--- src/rtl/save_mode_sel_if.sv ---
// Key/busy inputs and mode outputs of the tape-save mode selector, bundled for port connection.
interface save_mode_sel_if #(
    parameter int NUM_MODES = 3,
    parameter int ID_W      = 2
);
    logic                 i_next_tgl;
    logic                 i_prev_tgl;
    logic                 i_busy;
    logic [ID_W-1:0]      o_mode_id;
    logic [NUM_MODES-1:0] o_mode_onehot;
    logic                 o_save_turbo;
    logic                 o_mode_changed;
    logic                 o_pending;

    modport master (
        output i_next_tgl, i_prev_tgl, i_busy,
        input  o_mode_id, o_mode_onehot, o_save_turbo, o_mode_changed, o_pending
    );

    modport slave (
        input  i_next_tgl, i_prev_tgl, i_busy,
        output o_mode_id, o_mode_onehot, o_save_turbo, o_mode_changed, o_pending
    );
endinterface

--- src/rtl/save_mode_sel.sv ---
// Tape-save mode selector: synchronises and debounces next/prev keys, cycles a wrapping mode
// index, and defers changes requested during a save until the save completes.
module save_mode_sel #(
    parameter int                   NUM_MODES       = 3,
    parameter int                   ID_W            = 2,
    parameter int                   DEBOUNCE_CYCLES = 16,
    parameter int                   RESET_MODE      = 0,
    parameter logic [NUM_MODES-1:0] TURBO_MASK      = 3'b010
) (
    input  logic            i_clock,
    input  logic            i_reset,
    save_mode_sel_if.slave  bus
);
    localparam int                   CNT_W        = (DEBOUNCE_CYCLES > 1) ? $clog2(DEBOUNCE_CYCLES) : 1;
    localparam logic [CNT_W-1:0]     CNT_MAX      = CNT_W'(DEBOUNCE_CYCLES - 1);
    localparam logic [ID_W-1:0]      LAST_ID      = ID_W'(NUM_MODES - 1);
    localparam logic [ID_W-1:0]      RESET_ID     = ID_W'(RESET_MODE);
    localparam logic [NUM_MODES-1:0] RESET_ONEHOT = NUM_MODES'(1) << RESET_MODE;
    localparam logic                 RESET_TURBO  = TURBO_MASK[RESET_MODE];

    // Bit 0 is the next key, bit 1 the prev key throughout.
    logic [1:0]            sync1_q, sync1_d, sync2_q, sync2_d;
    logic [1:0]            stable_q, stable_d, stable_dly_q, stable_dly_d;
    logic [CNT_W-1:0]      cnt_q [2];
    logic [CNT_W-1:0]      cnt_d [2];
    logic [1:0]            req;
    logic                  step, step_up;
    logic                  pending_q, pending_d, pend_up_q, pend_up_d;
    logic [ID_W-1:0]       mode_id_q, mode_id_d;
    logic [NUM_MODES-1:0]  onehot_q, onehot_d;
    logic                  turbo_q, turbo_d, changed_q, changed_d;

    always_comb begin
        sync1_d      = {bus.i_prev_tgl, bus.i_next_tgl};
        sync2_d      = sync1_q;
        stable_dly_d = stable_q;
        stable_d     = stable_q;
        cnt_d        = cnt_q;
        for (int k = 0; k < 2; k++) begin
            if (sync2_q[k] == stable_q[k]) begin
                cnt_d[k] = '0;
            end else if (cnt_q[k] == CNT_MAX) begin
                stable_d[k] = sync2_q[k];
                cnt_d[k]    = '0;
            end else begin
                cnt_d[k] = cnt_q[k] + CNT_W'(1);
            end
        end
    end

    // A lone request either steps now or, during a save, replaces the held one;
    // simultaneous next+prev requests cancel and leave the held request alone.
    always_comb begin
        req       = stable_q & ~stable_dly_q;
        step      = 1'b0;
        step_up   = 1'b0;
        pending_d = pending_q;
        pend_up_d = pend_up_q;
        if (req == 2'b01 || req == 2'b10) begin
            if (bus.i_busy) begin
                pending_d = 1'b1;
                pend_up_d = req[0];
            end else begin
                step      = 1'b1;
                step_up   = req[0];
                pending_d = 1'b0;
            end
        end else if (req == 2'b00 && pending_q && !bus.i_busy) begin
            step      = 1'b1;
            step_up   = pend_up_q;
            pending_d = 1'b0;
        end

        mode_id_d = mode_id_q;
        if (step) begin
            if (step_up) begin
                mode_id_d = (mode_id_q == LAST_ID) ? '0 : mode_id_q + ID_W'(1);
            end else begin
                mode_id_d = (mode_id_q == '0) ? LAST_ID : mode_id_q - ID_W'(1);
            end
        end
        onehot_d  = NUM_MODES'(1) << mode_id_d;
        turbo_d   = TURBO_MASK[mode_id_d];
        changed_d = step;
    end

    always_ff @(posedge i_clock or posedge i_reset) begin
        if (i_reset) begin
            sync1_q      <= '0;
            sync2_q      <= '0;
            stable_q     <= '0;
            stable_dly_q <= '0;
            cnt_q        <= '{default: '0};
            pending_q    <= 1'b0;
            pend_up_q    <= 1'b0;
            mode_id_q    <= RESET_ID;
            onehot_q     <= RESET_ONEHOT;
            turbo_q      <= RESET_TURBO;
            changed_q    <= 1'b0;
        end else begin
            sync1_q      <= sync1_d;
            sync2_q      <= sync2_d;
            stable_q     <= stable_d;
            stable_dly_q <= stable_dly_d;
            cnt_q        <= cnt_d;
            pending_q    <= pending_d;
            pend_up_q    <= pend_up_d;
            mode_id_q    <= mode_id_d;
            onehot_q     <= onehot_d;
            turbo_q      <= turbo_d;
            changed_q    <= changed_d;
        end
    end

    assign bus.o_mode_id      = mode_id_q;
    assign bus.o_mode_onehot  = onehot_q;
    assign bus.o_save_turbo   = turbo_q;
    assign bus.o_mode_changed = changed_q;
    assign bus.o_pending      = pending_q;
endmodule

--- src/flat_wrapper.sv ---
// flat-port wrapper written by rule: the top's interface ports become plain ports
module save_mode_sel_flat 
#(
    parameter int                   NUM_MODES       = 3,
    parameter int                   ID_W            = 2,
    parameter int                   DEBOUNCE_CYCLES = 16,
    parameter int                   RESET_MODE      = 0,
    parameter logic [NUM_MODES-1:0] TURBO_MASK      = 3'b010
)
  (i_clock, i_reset, bus_i_next_tgl, bus_i_prev_tgl, bus_i_busy, bus_o_mode_id, bus_o_mode_onehot, bus_o_save_turbo, bus_o_mode_changed, bus_o_pending);
  save_mode_sel_if #(.NUM_MODES(NUM_MODES), .ID_W(ID_W)) bus_i ();
  input  logic i_clock;
  input  logic i_reset;
  input wire logic [$bits(bus_i.i_next_tgl)-1:0] bus_i_next_tgl;
  input wire logic [$bits(bus_i.i_prev_tgl)-1:0] bus_i_prev_tgl;
  input wire logic [$bits(bus_i.i_busy)-1:0] bus_i_busy;
  output wire logic [$bits(bus_i.o_mode_id)-1:0] bus_o_mode_id;
  output wire logic [$bits(bus_i.o_mode_onehot)-1:0] bus_o_mode_onehot;
  output wire logic [$bits(bus_i.o_save_turbo)-1:0] bus_o_save_turbo;
  output wire logic [$bits(bus_i.o_mode_changed)-1:0] bus_o_mode_changed;
  output wire logic [$bits(bus_i.o_pending)-1:0] bus_o_pending;
  assign bus_i.i_next_tgl = bus_i_next_tgl;
  assign bus_i.i_prev_tgl = bus_i_prev_tgl;
  assign bus_i.i_busy = bus_i_busy;
  assign bus_o_mode_id = bus_i.o_mode_id;
  assign bus_o_mode_onehot = bus_i.o_mode_onehot;
  assign bus_o_save_turbo = bus_i.o_save_turbo;
  assign bus_o_mode_changed = bus_i.o_mode_changed;
  assign bus_o_pending = bus_i.o_pending;
  save_mode_sel #(.NUM_MODES(NUM_MODES), .ID_W(ID_W), .DEBOUNCE_CYCLES(DEBOUNCE_CYCLES), .RESET_MODE(RESET_MODE), .TURBO_MASK(TURBO_MASK)) u_core (.i_clock(i_clock), .i_reset(i_reset), .bus(bus_i));
endmodule
--- config.mk ---
export PLATFORM = asap7
export DESIGN_NAME = save_mode_sel_flat
export DESIGN_NICKNAME = d
export VERILOG_FILES = /design/src/rtl/save_mode_sel_if.sv /design/src/rtl/save_mode_sel.sv /design/src/flat_wrapper.sv
export SDC_FILE = /design/constraint.sdc
export NUM_CORES = 1
export LEC_CHECK = 0
export BUFFER_PORTS_ARGS = -buffer_cell BUFx2_ASAP7_75t_R
export CORE_MARGIN = 1
export CORE_UTILIZATION = 56
export CORNER = BC
export DETAILED_ROUTE_END_ITERATION = 10
export GPL_ROUTABILITY_DRIVEN = 1
export PLACE_DENSITY = 0.85
export SLEW_MARGIN = 20
export SYNTH_ARGS = -nofsm -noshare
export SYNTH_HDL_FRONTEND = slang
export SYNTH_SLANG_ARGS = --single-unit
--- constraint.sdc ---
# times in ps, capacitances in fF
create_clock -name i_clock -period 280 [get_ports i_clock]
set_input_delay 56 -clock i_clock [delete_from_list [all_inputs] [get_ports i_clock]]
set_output_delay 56 -clock i_clock [all_outputs]
set_load 5 [all_outputs]
==> impl_results.md <==
* Crit path max-delay cell type: DFFASRHQNx1
* Vert. Die Dim at between 7 and 8 um
* N_diodes at 0
* Worst clock skew at between 4 and 5 ps
* Via count at 910
* CTS H-tree lvls at 1
* Cells after Synth at a little over 90
* Layout area overhead at 20.6%
* TritonCTS Buffers at 3
* Clk sinks at 24
* CP Data Arrival Time at ~140 ps
* Reg clk slew, reported paths at between 30 and 40 ps
* Area post-placement at ~18 sq um
* Main synth FF type: DFFASRHQNx1
* Die Area at ~53 sq um
* Post-CTS setup buffers at 0
* Final min period at between 150 and 200 ps
* Worst Tran Pin Value at 147 ps
* Fillers at about 130
* Initial Utilization at slightly below 60%
* Clk buf depth at 2
* Min-Delay Path Class: in2reg
* TritonCTS clock tree: done
* Final hold violations at 0
* Crit path from: u_core.bus.o_mode_id[1]$_DFF_PP0_
* Final Cycle Share at 70.5%
* Fraction of registers with async set/reset at between 90% and 100%
* Avg WL per Cell at between 1 and 1.5 um
* Worst flop-to-flop path startpoint: u_core.stable_dly_d[0]$_DFFE_PP0P_
* Netlist cell types at 25
* Largest net degree at the start of global routing at 25
* Gr ovfl total at 0
* M4 routed WL at between 20 and 30 um
* Power share of the sequential group at 53.0%
* Finish-stage setup viols at 0
* Fmax at just over 5 GHz
* Routed Wire Length at 206 um
* Initial DRT Pass Iterations at 2
* 1st-iter DRT viols at 14
* Total Nets Final at roughly 140
* Dpl hpwl at approximately 160 um
* #FFs+latches synth at 24
* WP buf/inv at 2
* Clock group share of total power at around 33%
* Leak at about 8.4 nW
* Crit path cell chain: INVx1, BUFx2
* Die W at about 7.3 um
* Pins Over Slew Limit at 0
* Clock root cell: BUFx2
* M2 WL at around 69 um
* Part of the power in combinational logic at roughly 14%
* # DRC at 0
* Maximum VDD drop at between 4000 and 5000 uV
* IO buf count at 12
* Relative slew slack at ~54%
* CP endpoint kind: primary output
* Final GP Congestion at roughly 0.48
* NetSw at 58.7 uW
* Max-cap violations at 0
* Hold_buf cts at 0
* Gr usage total at under 10%
* Crit-path leading delay family: flip-flops
* Syn Area/Cell at between 0.15 and 0.2 sq um
* Latest clock arrival within the worst-skew pair at approximately 37 ps
* # rows at 19
* Power, Total at about 170 uW
* Synth Warn # at 1
* DR vias/cell at 5.38
* CP peak stage delay at roughly 59 ps
* M3 WL post-DR at 106 um
* PwrDens at ~9300 nW/um^2
* Critical Path Source Type: flip-flop
* Worst Path Max Fanout at 6
* Share of cells above drive strength 1 at 35.1%
* Required @ worst endpoint at about 220 ps
* Sw Share at approximately a third
* Seq/Total Area, Yosys at approximately three fifths
* Final Core Density at between 60% and 70%
* Type of the worst setup path: reg2out
* Vias in the first global route at slightly above 900
* Synthesized cell area at about 16 sq um
* First-pass GRT wire length at around 370 um
* Outcome: completed
* ANT nets after route at 0
* Int Pwr at 116 uW
* RSZ-0062 raised after global routing: no
* I/O pin count at 13
* Setup TNS at 0 ps
* CORE AREA at about 27 sq um
* Hold_sp: bus_i_prev_tgl
* Post_cts resized at 0
* Cell area after layout at between 15 and 20 sq um
==> layer usage <==
layer | GRT usage [%] | share of wire, % | vias up
M7 | 0 | 0 | -
M5 | 1.58 | 1.9 | 0
M2 | 11.0 | 33 | 503
M1 | - | - | 351
M6 | 0 | 0 | 0
M4 | 2.27 | 12 | 6
M3 | 11.6 | 51 | 50
==> cells in the final DEF, fill, tap and decap left out <==
| cell | instances |
|---|---|
| INVx4 | 1 |
| XNOR2x2 | 1 |
| OA21x2 | 3 |
| OA211x2 | 1 |
| TIEHIx1 | 24 |
| AND2x2 | 9 |
| NAND2x1 | 6 |
| AO22x2 | 1 |
| DFFASRHQNx1 | 24 |
| NOR2x1 | 1 |
| OAI21x1 | 3 |
| OR2x2 | 3 |
| AND4x1 | 2 |
| AO211x2 | 1 |
| AND3x1 | 5 |
| INVx1 | 13 |
| AOI21x1 | 2 |
| BUFx2 | 15 |
| XOR2x2 | 4 |
| INVx3 | 2 |
| AND4x2 | 1 |
| INVx5 | 1 |
| AO221x2 | 3 |
| OR3x1 | 3 |
| AO21x1 | 2 |
==> power groups by stage <==
stage / clock [mW] / sequential [mW] / combinational [mW]
6_report: 0.0571 / 0.0927 / 0.0250
5_1_grt: 0.0610 / 0.0931 / 0.0264
3_5_place_dp: 0 / 0.0954 / 0.0249
2_1_floorplan: 0 / 0.0948 / 0.0208
4_1_cts: 0.0585 / 0.0927 / 0.0250
3_3_place_gp: 0 / 0.0952 / 0.0245
==> state kept, by name, summed over array words and instances, names as in the netlist <==
register / flops
u_core.stable_dly_q: 2
u_core.bus.o_save_turbo: 1
u_core.stable_dly_d: 2
u_core.sync1_q: 2
u_core.bus.o_mode_id: 2
u_core.bus.o_mode_onehot: 2
u_core.sync2_q: 2
u_core.bus.o_pending: 1
u_core.bus.o_mode_changed: 1
u_core.cnt_q: 8
u_core.pend_up_q: 1
==> through the flow <==
stage,hold slack [ps],worst slack [ps],instances
after floorplan,30.8,106,116
after global placement,31.6,106,165
after detailed placement,31.5,103,165
after CTS,14.2,81.7,169
after global routing,12.5,76.7,169
final,14.1,82.7,169
==> cell type report <==
class                           instances  area (sq um)  share of cell area, %
Multi-Input combinational cell         51          5.53                   29.4
Tap cell                               38          1.11                   5.90
Tie cell                               24          1.05                   5.59
Timing Repair Buffer                   12         0.875                   4.66
Sequential cell                        24          9.10                   48.4
Inverter                               16         0.831                   4.43
Clock inverter                          1        0.0729                  0.388
Clock buffer                            3         0.219                   1.16
==> cells in the mapped netlist, types with 2 or more instances <==
library cell | instances | area share (%)
OA21x2 | 3 | 2.0
XOR2x2 | 4 | 4.1
AND2x2 | 9 | 5.1
AO21x1 | 2 | 1.1
OAI21x1 | 3 | 2.2
DFFASRHQNx1 | 24 | 58
AO221x2 | 3 | 3.1
OR2x2 | 3 | 1.7
AOI21x1 | 2 | 1.5
INVx1 | 13 | 3.7
NAND2x1 | 6 | 3.4
AND3x1 | 5 | 2.8
AND4x1 | 2 | 1.3
OR3x1 | 3 | 1.7
==> logic make-up after synthesis <==
logic type,after synthesis,share of synthesized area (%)
flops,24,58.4
compound gates,16,13.1
buf+inv,17,5.81
xor+xnor,5,5.15
other cells,1,0.281
simple gates,30,17.2
==> worst paths after layout <==
kind | end | cells past startpoint | slack, ps
max | bus_o_mode_id[1] | 2 | 83
max reg2reg | u_core.bus.o_mode_onehot[2]$_DFF_PP0_ | 5 | 96
min | u_core.sync1_q[1]$_DFF_PP0_ | 1 | 14
max in group asynchronous | u_core.bus.o_mode_onehot[0]$_DFF_PP1_ | 2 | 176
min reg2reg | u_core.sync2_q[1]$_DFF_PP0_ | 1 | 32
min in group asynchronous | u_core.cnt_q[2]$_DFF_PP0_ | 2 | 50
Note: power is estimated with default switching activity, not from simulation.
